[src/rtl/matrix_load_ctrl_pkg.sv]
// ============================================================================
//  matrix_load_ctrl_pkg
//  Shared types and defaults for the matrix datapath blocks.
//  Rev 1.0
// ============================================================================
`default_nettype none

package matrix_load_ctrl_pkg;

    localparam int c_default_size_a = 8;
    localparam int c_default_size_b = 8;
    localparam int c_default_width  = 22;

    typedef logic signed [c_default_width-1:0] mat_word_t;

    typedef enum logic [1:0] {
        IDLE = 2'd0,
        LOAD = 2'd1,
        DONE = 2'd2
    } load_state_t;

    // Index width for a dimension of n entries; a 1-entry dimension still needs one bit.
    function automatic int idx_width(input int n);
        return (n > 1) ? $clog2(n) : 1;
    endfunction

endpackage

`default_nettype wire

[src/rtl/matrix_load_ctrl_rc_counter.sv]
// ============================================================================
//  rc_counter
//  Row-major row/column index counter with wrap and terminal-count flag.
//  Rev 1.0
// ============================================================================
`default_nettype none

module rc_counter
    import matrix_load_ctrl_pkg::*;
#(
    parameter int SIZE_A = c_default_size_a,
    parameter int SIZE_B = c_default_size_b,
    parameter int ROW_W  = idx_width(SIZE_A),
    parameter int COL_W  = idx_width(SIZE_B)
) (
    input  logic             clk,
    input  logic             rst_n,
    input  logic             i_clr,
    input  logic             i_inc,
    output logic [ROW_W-1:0] o_row,
    output logic [COL_W-1:0] o_col,
    output logic             o_last
);

    localparam logic [ROW_W-1:0] c_row_max = ROW_W'(SIZE_A - 1);
    localparam logic [COL_W-1:0] c_col_max = COL_W'(SIZE_B - 1);

    logic [ROW_W-1:0] r_row;
    logic [COL_W-1:0] r_col;

    always_ff @(posedge clk or negedge rst_n) begin
        if (!rst_n) begin
            r_row <= '0;
            r_col <= '0;
        end else if (i_clr) begin
            r_row <= '0;
            r_col <= '0;
        end else if (i_inc) begin
            if (r_col == c_col_max) begin
                r_col <= '0;
                // Wrapping the row after the final element keeps both indices in range.
                r_row <= (r_row == c_row_max) ? '0 : r_row + ROW_W'(1);
            end else begin
                r_col <= r_col + COL_W'(1);
            end
        end
    end

    assign o_row  = r_row;
    assign o_col  = r_col;
    assign o_last = (r_row == c_row_max) && (r_col == c_col_max);

endmodule

`default_nettype wire

[src/rtl/matrix_load_ctrl.sv]
// ============================================================================
//  matrix_load_ctrl
//  Loads a signed SIZE_A x SIZE_B matrix row-major from a valid/ready stream.
//  Rev 1.0
// ============================================================================
`default_nettype none

module matrix_load_ctrl
    import matrix_load_ctrl_pkg::*;
#(
    parameter int SIZE_A = c_default_size_a,
    parameter int SIZE_B = c_default_size_b,
    parameter int WIDTH  = c_default_width
) (
    input  logic                    clk,
    input  logic                    rst_n,
    input  logic                    start,
    input  logic signed [WIDTH-1:0] in_data,
    input  logic                    in_valid,
    output logic                    in_ready,
    output logic signed [WIDTH-1:0] out_matrix [SIZE_A][SIZE_B],
    output logic                    busy,
    output logic                    done,
    output logic                    matrix_valid,
    output logic                    start_err
);

    localparam int c_row_w = idx_width(SIZE_A);
    localparam int c_col_w = idx_width(SIZE_B);

    load_state_t        r_state;
    logic               r_busy;
    logic               r_done;
    logic               r_matrix_valid;
    logic               r_start_err;

    logic               w_xfer;
    logic               w_clr;
    logic               w_last;
    logic [c_row_w-1:0] w_row;
    logic [c_col_w-1:0] w_col;

    assign in_ready = (r_state == LOAD);
    assign w_xfer   = in_valid && in_ready;
    assign w_clr    = (r_state == IDLE) && start;

    rc_counter #(
        .SIZE_A (SIZE_A),
        .SIZE_B (SIZE_B),
        .ROW_W  (c_row_w),
        .COL_W  (c_col_w)
    ) u_rc_counter (
        .clk    (clk),
        .rst_n  (rst_n),
        .i_clr  (w_clr),
        .i_inc  (w_xfer),
        .o_row  (w_row),
        .o_col  (w_col),
        .o_last (w_last)
    );

    always_ff @(posedge clk or negedge rst_n) begin
        if (!rst_n) begin
            r_state        <= IDLE;
            r_busy         <= 1'b0;
            r_done         <= 1'b0;
            r_matrix_valid <= 1'b0;
            r_start_err    <= 1'b0;
        end else begin
            r_done      <= 1'b0;
            r_start_err <= 1'b0;
            case (r_state)
                IDLE: begin
                    if (start) begin
                        r_state        <= LOAD;
                        r_busy         <= 1'b1;
                        r_matrix_valid <= 1'b0;
                    end
                end
                LOAD: begin
                    if (start) begin
                        r_start_err <= 1'b1;
                    end
                    if (w_xfer && w_last) begin
                        r_state <= DONE;
                        r_done  <= 1'b1;
                    end
                end
                DONE: begin
                    // A start landing here is still treated as busy.
                    if (start) begin
                        r_start_err <= 1'b1;
                    end
                    r_state        <= IDLE;
                    r_busy         <= 1'b0;
                    r_matrix_valid <= 1'b1;
                end
                default: begin
                    r_state <= IDLE;
                    r_busy  <= 1'b0;
                end
            endcase
        end
    end

    assign busy         = r_busy;
    assign done         = r_done;
    assign matrix_valid = r_matrix_valid;
    assign start_err    = r_start_err;

    // Storage keeps its contents across loads until each element is overwritten.
    for (genvar gr = 0; gr < SIZE_A; gr++) begin : g_row
        for (genvar gc = 0; gc < SIZE_B; gc++) begin : g_col
            always_ff @(posedge clk or negedge rst_n) begin
                if (!rst_n) begin
                    out_matrix[gr][gc] <= '0;
                end else if (w_xfer && (w_row == c_row_w'(gr)) && (w_col == c_col_w'(gc))) begin
                    out_matrix[gr][gc] <= in_data;
                end
            end
        end
    end

endmodule

`default_nettype wire

[config.mk]
export PLATFORM = asap7
export DESIGN_NAME = matrix_load_ctrl
export DESIGN_NICKNAME = d
export VERILOG_FILES = /design/src/rtl/matrix_load_ctrl_pkg.sv /design/src/rtl/matrix_load_ctrl_rc_counter.sv /design/src/rtl/matrix_load_ctrl.sv
export SDC_FILE = /design/constraint.sdc
export NUM_CORES = 1
export LEC_CHECK = 0
export ABC_AREA = 0
export BUFFER_PORTS_ARGS = -buffer_cell BUFx2_ASAP7_75t_R
export CAP_MARGIN = 20
export CORE_ASPECT_RATIO = 0.6
export CORE_UTILIZATION = 30
export CORNER = TC
export CTS_CLUSTER_DIAMETER = 8
export DETAILED_ROUTE_END_ITERATION = 8
export GPL_TIMING_DRIVEN = 0
export PLACE_DENSITY = 0.49
export SKIP_LAST_GASP = 1
export SLEW_MARGIN = 10
export SYNTH_ARGS = -nofsm -noshare
export SYNTH_HDL_FRONTEND = slang
export SYNTH_HIERARCHICAL = 1
export SYNTH_MINIMUM_KEEP_SIZE = 0
export SYNTH_SLANG_ARGS = --single-unit
[constraint.sdc]
# times in ps, capacitances in fF
create_clock -name clk -period 340 [get_ports clk]
set_clock_uncertainty 5 [all_clocks]
set_input_delay 102 -clock clk [delete_from_list [all_inputs] [get_ports clk]]
set_output_delay 102 -clock clk [all_outputs]
set_load 1 [all_outputs]
# Word level (Yosys, flattened, before mapping)
# Cells that the tools add are included.
# op_classes
add_sub_neg,2
n_eq_ne,18
n_mux,18
bitwise_logic,1
n_reduce_logical,87
# ops
cell,n
1-bit logical AND,76
3-bit equality test (second input constant),8
3-bit 2-to-1 mux,7
3-bit by 2-bit equality test with 1-bit output (second input constant),4
2-bit AND reduction,4
3-bit by 1-bit adder with 3-bit output (second input constant),2
3-bit by 1-bit equality test with 1-bit output (second input constant),2
3-bit logical NOT,2
1-bit 2-to-1 mux,6
2-bit nonzero test,3
2-bit 2-to-1 mux,2
1-bit case mux with 2 select lines,2
2-bit case mux with 2 select lines,1
2-bit by 1-bit equality test with 1-bit output (second input constant),1
2-bit equality test (second input constant),1
2-bit logical NOT,1
2-bit by 1-bit inequality test with 1-bit output (second input constant),1
2-bit inequality test (second input constant),1
2-bit OR reduction,1
1-bit inverter,1
# totals
register_bits,1420
elab_cells,197

# Logic depth before layout (Yosys ltp)
# Gate-level depths: netlist of run 1.
# depth
ltp_word,5
ltp_mapped,9
depth_no_buf,5

# By module
# Netlist of run 1, hierarchy kept.
# modules_own_cells
mod,instances,cells_each,area_each_um2
matrix_load_ctrl,1,6451,939.754
rc_counter,1,34,4.753

# Least setup slack after synthesis of run 1
# Ideal clock, no wire load.
# synth_path
path_kind,input -> register
from,in in_valid
to,reg out_matrix[10] (netlist name)
arrival_ps,287.9
required_ps,316.2
slack_ps,28.3
cell_stages,8
path_cell_list,BUFx6f AND3x1 AND4x2 BUFx6f BUFx12f BUFx6f AND3x1 AO21x2
# synth_between
elab_chain_cells,3
# synth_lines
element,line,rtl
start: declaration,matrix_load_ctrl.sv:19,"input logic in_valid,"
1-bit logical AND,matrix_load_ctrl.sv:44,assign w_xfer = in_valid && in_ready;
1-bit logical AND (2 in a row),matrix_load_ctrl.sv:117,end else if (w_xfer && (w_row == c_row_w'(gr)) && (w_col == c_col_w'(gc))) begin
end signal: indexed assignment,matrix_load_ctrl.sv:118,out_matrix[gr][gc] <= in_data;
end: declaration,matrix_load_ctrl.sv:21,"output logic signed [WIDTH-1:0] out_matrix [SIZE_A][SIZE_B],"
# No other way between the ends.
# A chain may end at the register's enable or synchronous reset.

==> results of run 1 <==
## cells by family after synthesis
| group | Yosys count | share of synthesized area [%] |
|---|---|---|
| AOI/OAI and AO/OA | 1419 | 13.96 |
| xor gates and xnor gates | 1 | 0.01698 |
| buffers and inverters | 2121 | 13.68 |
| DFF | 1420 | 56.99 |
| other | 2 | 0.009262 |
| and+or+nand+nor | 1522 | 15.34 |
## final timing paths
path / end / cells past startpoint
min in group asynchronous: out_matrix[159]$_DFFE_PN0P_ / 3
setup reg to reg: out_matrix[115]$_DFFE_PN0P_ / 12
hold / removal: start_err$_DFF_PN0_ / 3
setup / recovery: out_matrix[722]$_DFFE_PN0P_ / 5
hold reg to reg: matrix_valid$_DFFE_PN0P_ / 1
max in group clk: out_matrix[115]$_DFFE_PN0P_ / 12
## layer usage
layer	global-route usage, %	vias up	part of all wire, %
M3	26.62	8311	43
M1	-	26700	-
M7	0	-	0.0068
M5	3.308	16	4.1
M6	0.001795	2	0.052
M2	34.89	48800	37
M4	8.717	1416	16
## sequential cells by signal (all words and copies together), names as in the netlist
signal and flops:
u_rc_counter/o_col 3, out_matrix 1408, r_state 2, busy 1, start_err 1, u_rc_counter/o_row 3, matrix_valid 1, done 1
## where the power goes
part	leakage, nW	total, mW	internal [mW]	switching [mW]
clock	92.4	5.75	3.40	2.35
sequential	211	6.06	5.63	0.434
combinational	904	9.51	4.36	5.15
total	1210	21.3	13.4	7.93
## layout make-up
cell class	instances	area [µm²]	share of cell area, %
multi-input cells	2942	278.3	21.56
repair buffers	2021	186.4	14.44
flip-flops and latches	1420	538.3	41.70
tie cells	1420	62.11	4.812
clock buffers	118	48.16	3.731
clock inverters	80	16.87	1.307
plain buffers	685	80.86	6.265
inverters	1431	65.65	5.086
repair inverters	1	0.04374	0.003389
well taps	482	14.06	1.089
## repair_timing
item,4_1_cts,5_1_grt
setup buffers,459,64
setup endpoints to repair,2338,1506
cloned,27,38
pin swaps,18,60
hold buffers,4,0
hold endpoints to repair,77,0
## worst max-delay path: cells and delay by family
family   cells  cell delay [ps]
buf+inv      5              204
## metrics by stage
step                      instance area (µm²)  hold WS [ps]  utilization [%]  setup TNS [ps]
after detailed placement                 1132         52.67            36.22          -92724
after global placement                   1124         52.81            35.95        -3570270
after CTS                                1266         1.474            40.51           -4474
after floorplan                          1007         50.45                -               0
final                                    1291         24.73            41.29           -3735
after global routing                     1291         15.40            41.29           -6267
## cell usage after synthesis, drive strengths merged
library cell / count / share of area, %
NOR2: 10 / 0.093
OA21: 2 / 0.022
OR4: 2 / 0.022
NAND2: 30 / 0.34
BUF: 690 / 7.0
OA211: 2 / 0.025
OAI22: 1 / 0.015
XNOR2: 1 / 0.017
OR3: 44 / 0.41
AND5: 2 / 0.062
AND3: 714 / 6.6
TIEHI: 2 / 0.0093
INV: 1431 / 6.6
OR5: 5 / 0.062
AO31: 1 / 0.025
DFFASRHQN: 1420 / 57
AO21: 1409 / 14
AOI21: 2 / 0.025
NAND3: 2 / 0.034
OAI21: 2 / 0.025
AND4: 706 / 7.6
AND2: 7 / 0.071
==> flow_metrics.py, run 1 <==
metrics = {
    "status": {
        "status": "finished with violations",
        "violations": "slew limit, setup timing",
    },
    "layout": {
        "drive_gt1_share_pct": 36.27,
        "layout_common_cells": "DFFASRHQNx1 (1420), TIEHIx1 (1420), BUFx3 (1395)",
        "n_antenna_cell": 0,
        "area_growth_pct": 36.66,
        "nets": 10050,
        "fillCellCount": 15920,
        "layout.cells.non_filler": 10600,
    },
    "run": {
        "cap_violations": 0,
    },
    "synth": {
        "synthCells": 6485,
        "syn_area_per_cell_um2": 0.1456,
        "yosys_warnings": 33,
        "ys_seq_area_share_pct": 56.99,
        "synthesis.area_um2": 944.5,
        "synth-seq-cells": 1420,
        "ys_types": 37,
    },
    "clock_tree": {
        "cts-root-buf": "BUFx16f",
        "cts_buffers": 105,
        "clock_latency_ps": 115,
        "cts_sinks": 1420,
        "cts_tree": "done",
        "clk_path_buf_depth": 3,
        "ctsHtreeMaxLevel": 3,
        "clk_pin_slew_worst_paths_ps": 15,
    },
    "sta": {
        "worst_slew_pin_slew_ps": 326.3,
        "fin_crit_sh_pct": 110.2,
        "finalSetupViolCount": 461,
        "slew-limit-headroom_pct": -1.959,
        "finalCriticalPeriod_ps": 374.7,
        "hold_violations": 0,
        "report.final.slew_viol_count": 14,
        "fmax_mhz": 2669,
        "setup_ws_ps": -34.73,
        "rsz0062_at_grt": "true",
    },
    "route": {
        "drtIter0Drc": 2318,
        "m2_length_mm": 16.38,
        "antenna_left": 0,
        "wl_m4_mm": 7.256,
        "drcViolationCount": 0,
        "vias_per_cell": 8.042,
        "wl_mm": 44.36,
        "wire_per_inst_um": 4.185,
        "vias": 85250,
        "dr_wl_m3_mm": 18.86,
        "firstDrtPassIters": 4,
    },
    "floorplan": {
        "die_w_um": 74.44,
        "start_util_pct": 30.22,
        "pin_count": 1439,
        "design.core.area_mm2": 0.003126,
        "die_y_um": 45.46,
        "rows": 160,
        "fp.dieArea_mm2": 0.003384,
    },
    "worst_setup_path": {
        "cp.required_ps": 465,
        "end_kind": "asynchronous set/reset pin",
        "max_stage_delay_ps": 77,
        "worstReg2RegStart": "r_state[0]$_DFFE_PN0P_",
        "ff2ff_setup_slack_ps": -18,
        "startpoint": "rst_n",
        "crit_slowest_cell": "BUFx24",
        "crit_chain": "BUFx2, BUFx10, BUFx3, BUFx24, BUFx24",
        "worstPathMaxFanout": 81,
        "crit_top_cell": "BUFx24",
        "arrival_ps": 500,
        "critical_path_class": "in -> async",
        "crit_path_start_kind": "primary input",
    },
    "pwr": {
        "power.total_mw": 21.31,
        "peakVddDrop_uv": 7362,
        "power_leakage_nw": 1206,
        "cellPowerDensity_mw_per_mm2": 16510,
    },
    "placement": {
        "hpwl_mm": 32.60,
        "dp_cells": 9819,
        "gp_congestion": 0.5955,
        "port_buffers": 1415,
        "post-place-ws_ps": -165.2,
    },
    "grt": {
        "grt-ovfl-total": 0,
        "track_usage_pct": 14.80,
        "first_global_vias": 68190,
        "grt_pass1_wl_mm": 56.55,
        "grt_max_degree": 86,
    },
    "min_path": {
        "min_from": "start",
        "hold_class": "in -> reg",
    },
}
(Power assumes the default switching activity.)
==> run 2: changes to the inputs <==
- CTS_BUF_LIST: not set -> BUFx8_ASAP7_75t_R
==> run 2 against run 1 <==
Critical path depth is 2 higher. Cell count is 2.3% higher. Largest power group unchanged. Wire length is 1.2% higher. Sequential share of layout area is 0.20 points higher. Global-route usage is 0.072 points lower. Clock-buffer cell count is 94 higher. Maximum frequency is 1.8% higher. Clock power is 29% lower. Total power is 6.6% lower. Die area stayed put. The run ends with setup timing unresolved. Critical path type unchanged. Largest cell class unchanged. Non-clock buffer count is 140 higher.
==> flow_metrics.py, run 2 (synthesis gave the netlist of run 1 again) <==
metrics = {
    "status": {
        "status": "finished with violations",
        "violations": "setup timing",
    },
    "pwr": {
        "power.total_mw": 19.92,
        "swShare_pct": 38.03,
        "p_switching_mw": 7.573,
        "p_comb_share_pct": 48.9,
        "peakVddDrop_uv": 5628,
        "power_leakage_nw": 1208,
        "internal_power_mw": 12.34,
        "cellPowerDensity_mw_per_mm2": 15500,
        "pwr-share-seq_pct": 30.6,
        "p_clk_share_pct": 20.5,
    },
    "grt": {
        "grtUsagem3_pct": 26.30,
        "grt_max_degree": 86,
        "m2_usage_pct": 35.16,
        "use_m4_pct": 8.490,
        "track_usage_pct": 14.73,
        "grt_busiest_layer": "M2",
        "grt-ovfl-total": 0,
        "first_global_vias": 66650,
        "grt_pass1_wl_mm": 56.20,
    },
    "sta": {
        "rsz0062_at_grt": "true",
        "report.final.slew_viol_count": 0,
        "fmax_mhz": 2715,
        "fin_tns_setup_ps": -3529,
        "slew-limit-headroom_pct": 9.242,
        "finalSetupViolCount": 386,
        "finalCriticalPeriod_ps": 368.3,
        "hold_violations": 0,
        "worst_slew_pin_slew_ps": 290.4,
        "fin_crit_sh_pct": 108.3,
        "setup_ws_ps": -28.27,
    },
    "route": {
        "drtIter0Drc": 2312,
        "dr_wl_m3_mm": 18.95,
        "drcViolationCount": 0,
        "vias": 86620,
        "m2_length_mm": 16.67,
        "wl_m4_mm": 7.381,
        "firstDrtPassIters": 5,
        "antenna_left": 0,
        "vias_per_cell": 7.992,
        "wl_mm": 44.89,
        "wire_per_inst_um": 4.142,
    },
    "layout": {
        "n_antenna_cell": 0,
        "mostFrequentLayoutCell": "BUFx3",
        "drive_gt1_share_pct": 38.38,
        "largest_reg_flops": 1408,
        "layout_common_cells": "BUFx3 (1974), DFFASRHQNx1 (1420), TIEHIx1 (1420)",
        "largest-register": "out_matrix",
        "area_growth_pct": 36.00,
        "nets": 10270,
        "fillCellCount": 16220,
        "multi_input_area_um2": 278.4,
        "fin_util_pct": 41.09,
        "regArea_um2": 538.3,
    },
    "clock_tree": {
        "clk_pin_slew_worst_paths_ps": 15,
        "cts-root-buf": "BUFx8",
        "cts_sinks": 1420,
        "cts_buffers": 178,
        "clock_latency_ps": 127,
        "cts_tree": "done",
        "ctsHtreeMaxLevel": 4,
        "clk_path_buf_depth": 4,
    },
    "floorplan": {
        "rows": 160,
        "design.core.area_mm2": 0.003126,
        "die_w_um": 74.44,
        "die_y_um": 45.46,
        "start_util_pct": 30.22,
        "fp.dieArea_mm2": 0.003384,
        "pin_count": 1439,
    },
    "worst_setup_path": {
        "worstPathMaxFanout": 85,
        "crit_path_start_kind": "primary input",
        "end_kind": "asynchronous set/reset pin",
        "max_stage_delay_ps": 69,
        "crit_buf_inv": 7,
        "arrival_ps": 511,
        "critical_path_class": "in -> async",
        "cp_top_family": "buffers and inverters",
        "crit_top_cell": "BUFx24",
        "cp.required_ps": 483,
        "crit_slowest_cell": "BUFx24",
        "crit_chain": "BUFx2, BUFx2, BUFx10, BUFx24, BUFx24, BUFx24, BUFx24",
    },
    "run": {
        "cap_violations": 0,
    },
    "placement": {
        "gp_congestion": 0.5955,
        "hpwl_mm": 32.60,
        "port_buffers": 1415,
    },
    "min_path": {
        "hold_class": "in -> reg",
    },
}
[run 2: power by group through the flow]
| stage | Clock [mW] | Combinational [mW] | Sequential [mW] |
|---|---|---|---|
| 2_1_floorplan | 0 | 4.50 | 6.07 |
| 3_3_place_gp | 0 | 7.70 | 6.21 |
| 3_5_place_dp | 0 | 7.79 | 6.11 |
| 4_1_cts | 4.08 | 8.05 | 6.02 |
| 5_1_grt | 4.26 | 10.1 | 6.15 |
| 6_report | 4.08 | 9.75 | 6.09 |
[run 2: path summary, 6_finish.rpt]
kind / start / endpoint / slack, ps / cells past startpoint
hold reg to reg: matrix_valid$_DFFE_PN0P_ / matrix_valid$_DFFE_PN0P_ / 52 / 1
hold / removal: start / matrix_valid$_DFFE_PN0P_ / 24 / 4
setup / recovery: rst_n / out_matrix[964]$_DFFE_PN0P_ / -28 / 7
min in group asynchronous: rst_n / out_matrix[16]$_DFFE_PN0P_ / 26 / 4
max in group clk: u_rc_counter/o_row[0]$_DFFE_PN0P_ / out_matrix[81]$_DFFE_PN0P_ / -24 / 11
setup reg to reg: u_rc_counter/o_row[0]$_DFFE_PN0P_ / out_matrix[81]$_DFFE_PN0P_ / -24 / 11
[run 2: routing by layer]
| metal | share of wire [%] | vias to the layer above |
|---|---|---|
| M1 | - | 27160 |
| M2 | 37 | 49270 |
| M3 | 42 | 8707 |
| M4 | 16 | 1468 |
| M5 | 4.2 | 16 |
| M6 | 0.0089 | 2 |
| M7 | 0 | - |
[run 2: worst reg2reg max path: stages (launching register included)]
cell and delay, ps:
DFFASRHQNx1 66, INVx2 16, BUFx6f 19, AND3x1 28, AND4x2 40, BUFx6f 23, BUFx12f 22, BUFx12f 43
BUFx12f 21, BUFx12f 17, AND3x1 25, AO21x2 17
[run 2: metrics by stage]
step                hold slack, ps  cells  worst slack [ps]  area (µm²)
floorplan                    50.45   7903             28.26        1007
global placement             52.81   9800             -2799        1124
detailed placement           52.67   9819            -165.2        1132
CTS                          4.154  10190            -47.45        1190
global route                 10.44  10840            -41.74        1285
finish                       23.60  10840            -28.27        1285
[run 2: timing repair]
action	4_1_cts	5_1_grt
pin swaps	8	26
hold endpoints to repair	78	0
setup buffers	52	606
gates cloned	23	45
setup endpoints to repair	2775	2791
hold buffers	8	0
[run 2: area by class of cell]
type                    count  area share (%)
plain buffers             683           6.015
clock buffers             212           2.888
clock inverters            85          0.3814
inverters                1431           5.262
multi-input cells        2942           21.67
flip-flops and latches   1420           41.91
well taps                 482           1.094
tie cells                1420           4.835
repair buffers           2163           15.94
repair inverters            1        0.003405
==> run 3: changes to the inputs <==
- PLACE_DENSITY: 0.49 -> not set
==> run 3 against run 2 <==
Largest cell class unchanged. Flip-flop and latch count is the same. Clock-buffer cell count shrank 11. Worst hold slack gained 2.3 ps. Setup slack lost 7.8 ps. Largest power group unchanged. The run ends with slew limit, setup timing unresolved. Total power grew 1.6%. Cell count grew 2.2%. Wire length shrank 0.92%.
==> flow_metrics.py, run 3 (synthesis gave the netlist of run 1 again) <==
metrics = {
    "layout": {
        "fin_area_mm2": 0.001307,
        "layout_common_cells": "BUFx3 (2340), DFFASRHQNx1 (1420), TIEHIx1 (1420)",
        "area_growth_pct": 38.40,
        "nets": 10520,
        "mostFrequentLayoutCell": "BUFx3",
        "fillCellCount": 15060,
        "n_antenna_cell": 0,
        "drive_gt1_share_pct": 39.55,
        "largest-register": "out_matrix",
        "largest_reg_flops": 1408,
        "layout.cells.non_filler": 11080,
    },
    "status": {
        "violations": "slew limit, setup timing",
        "status": "finished with violations",
    },
    "pwr": {
        "pwr-share-seq_pct": 30.1,
        "power_leakage_nw": 1250,
        "p_switching_mw": 7.642,
        "peakVddDrop_uv": 6696,
        "cellPowerDensity_mw_per_mm2": 15480,
        "internal_power_mw": 12.59,
        "power.total_mw": 20.23,
        "swShare_pct": 37.77,
        "p_clk_share_pct": 19.5,
        "p_comb_share_pct": 50.3,
    },
    "worst_setup_path": {
        "worstPathMaxFanout": 90,
        "crit_path_start_kind": "primary input",
        "critical_path_class": "in -> async",
        "end_kind": "asynchronous set/reset pin",
        "cp.required_ps": 477,
        "arrival_ps": 513,
        "reg2regPathDepth": 11,
        "r2r-end": "out_matrix[1099]$_DFFE_PN0P_",
        "worstReg2RegStart": "u_rc_counter/o_col[2]$_DFFE_PN0P_",
        "ff2ff_setup_slack_ps": -8,
    },
    "route": {
        "drcViolationCount": 0,
        "firstDrtPassIters": 5,
        "vias_per_cell": 8.000,
        "wire_per_inst_um": 4.013,
        "drtIter0Drc": 2553,
        "wl_mm": 44.48,
        "antenna_left": 0,
        "vias": 88650,
    },
    "clock_tree": {
        "cts-root-buf": "BUFx8",
        "cts_tree": "done",
        "cts_buffers": 174,
        "clk_pin_slew_worst_paths_ps": 16,
        "cts_sinks": 1420,
        "clk_path_buf_depth": 4,
        "clock_latency_ps": 128,
        "ctsHtreeMaxLevel": 4,
    },
    "placement": {
        "dp_cells": 9818,
        "port_buffers": 1415,
        "hpwl_mm": 32.29,
        "gp_congestion": 0.6150,
        "dpl_cell_area_mm2": 0.001132,
        "post-place-ws_ps": -212.4,
    },
    "sta": {
        "worst_slew_pin_slew_ps": 356.3,
        "fmax_mhz": 2659,
        "hold_violations": 0,
        "rsz0062_at_grt": "true",
        "setup_ws_ps": -36.07,
        "finalHoldWorstSlack_ps": 25.87,
        "report.final.slew_viol_count": 19,
        "finalSetupViolCount": 193,
        "fin_crit_sh_pct": 110.6,
        "finalCriticalPeriod_ps": 376.1,
        "slew-limit-headroom_pct": -11.34,
    },
    "floorplan": {
        "start_util_pct": 30.22,
        "fp.dieArea_mm2": 0.003384,
        "rows": 160,
        "design.core.area_mm2": 0.003126,
        "pin_count": 1439,
        "die_y_um": 45.46,
        "die_w_um": 74.44,
    },
    "grt": {
        "grt_max_degree": 90,
        "grt_pass1_wl_mm": 56.39,
        "first_global_vias": 69770,
        "track_usage_pct": 14.74,
        "grt-ovfl-total": 0,
    },
    "run": {
        "cap_violations": 0,
    },
    "min_path": {
        "hold_class": "in -> async",
    },
}
## run 3: cell count changes in the layout (fill, tap and decap cells not counted), moves of 8 or more
cell,before,now
BUFx2,440,310
BUFx8,213,205
BUFx6f,191,226
BUFx4f,42,51
INVx2,335,310
INVx1,1163,1183
BUFx16f,16,33
BUFx3,1974,2340
BUFx4,10,0
BUFx12f,81,52
## run 3: repair_timing
item | CTS | global route
pin swaps | 12 | 84
endpoints found under the hold margin | 178 | 0
hold buffers | 9 | 0
endpoints found under the setup margin | 3072 | 2931
gates cloned | 32 | 34
setup buffers | 432 | 481
## run 3: worst max path at each step
stage | start | end | slack (ps) | cells after the start
after floorplan | in_valid | out_matrix[10]$_DFFE_PN0P_ | 28 | 8
after global placement | rst_n | out_matrix[709]$_DFFE_PN0P_ | -2762 | 1
after detailed placement | rst_n | out_matrix[74]$_DFFE_PN0P_ | -212 | 8
after CTS | r_state[0]$_DFFE_PN0P_ | in_ready | -40 | 4
after global routing | r_state[0]$_DFFE_PN0P_ | in_ready | -40 | 4
final | rst_n | out_matrix[898]$_DFFE_PN0P_ | -36 | 9
## run 3: critical path: stages
cell and delay (ps):
BUFx2 15, BUFx8 24, BUFx24 25, BUFx24 25, BUFx24 34, BUFx24 24, BUFx24 24, BUFx24 25
BUFx8 81
## run 3: layout make-up
class / instances / area (µm²) / area share (%)
flip-flops and latches: 1420 / 538.3 / 41.18
multi-input cells: 2942 / 278.1 / 21.27
repair buffers: 2419 / 230.6 / 17.64
plain buffers: 685 / 76.55 / 5.856
inverters: 1431 / 67.24 / 5.144
tie cells: 1420 / 62.11 / 4.751
clock buffers: 201 / 35.17 / 2.690
well taps: 482 / 14.06 / 1.075
clock inverters: 82 / 5.132 / 0.3926
## run 3: layer usage
layer	GRT usage, %	wire length [µm]	vias up
M1	-	-	27650
M2	33.47	14580	48720
M3	27.20	19420	10600
M4	9.486	8745	1625
M5	2.928	1697	44
M6	0.001795	23	4
M7	0	4	-
## run 3: power by group through the flow
stage | clock (mW) | sequential [mW] | combinational (mW)
CTS | 3.93 | 6.07 | 8.96
finish | 3.95 | 6.10 | 10.2
floorplan | 0 | 6.07 | 4.50
global placement | 0 | 6.21 | 7.64
detailed placement | 0 | 6.12 | 7.76
global route | 4.11 | 6.15 | 10.5
## run 3: stage by stage
| stage | setup TNS, ps | utilization, % |
|---|---|---|
| floorplan | 0 | - |
| CTS | -11644 | 39.68 |
| finish | -2576 | 41.82 |
| global placement | -3483960 | 35.95 |
| global route | -11390 | 41.82 |
| detailed placement | -138758 | 36.20 |
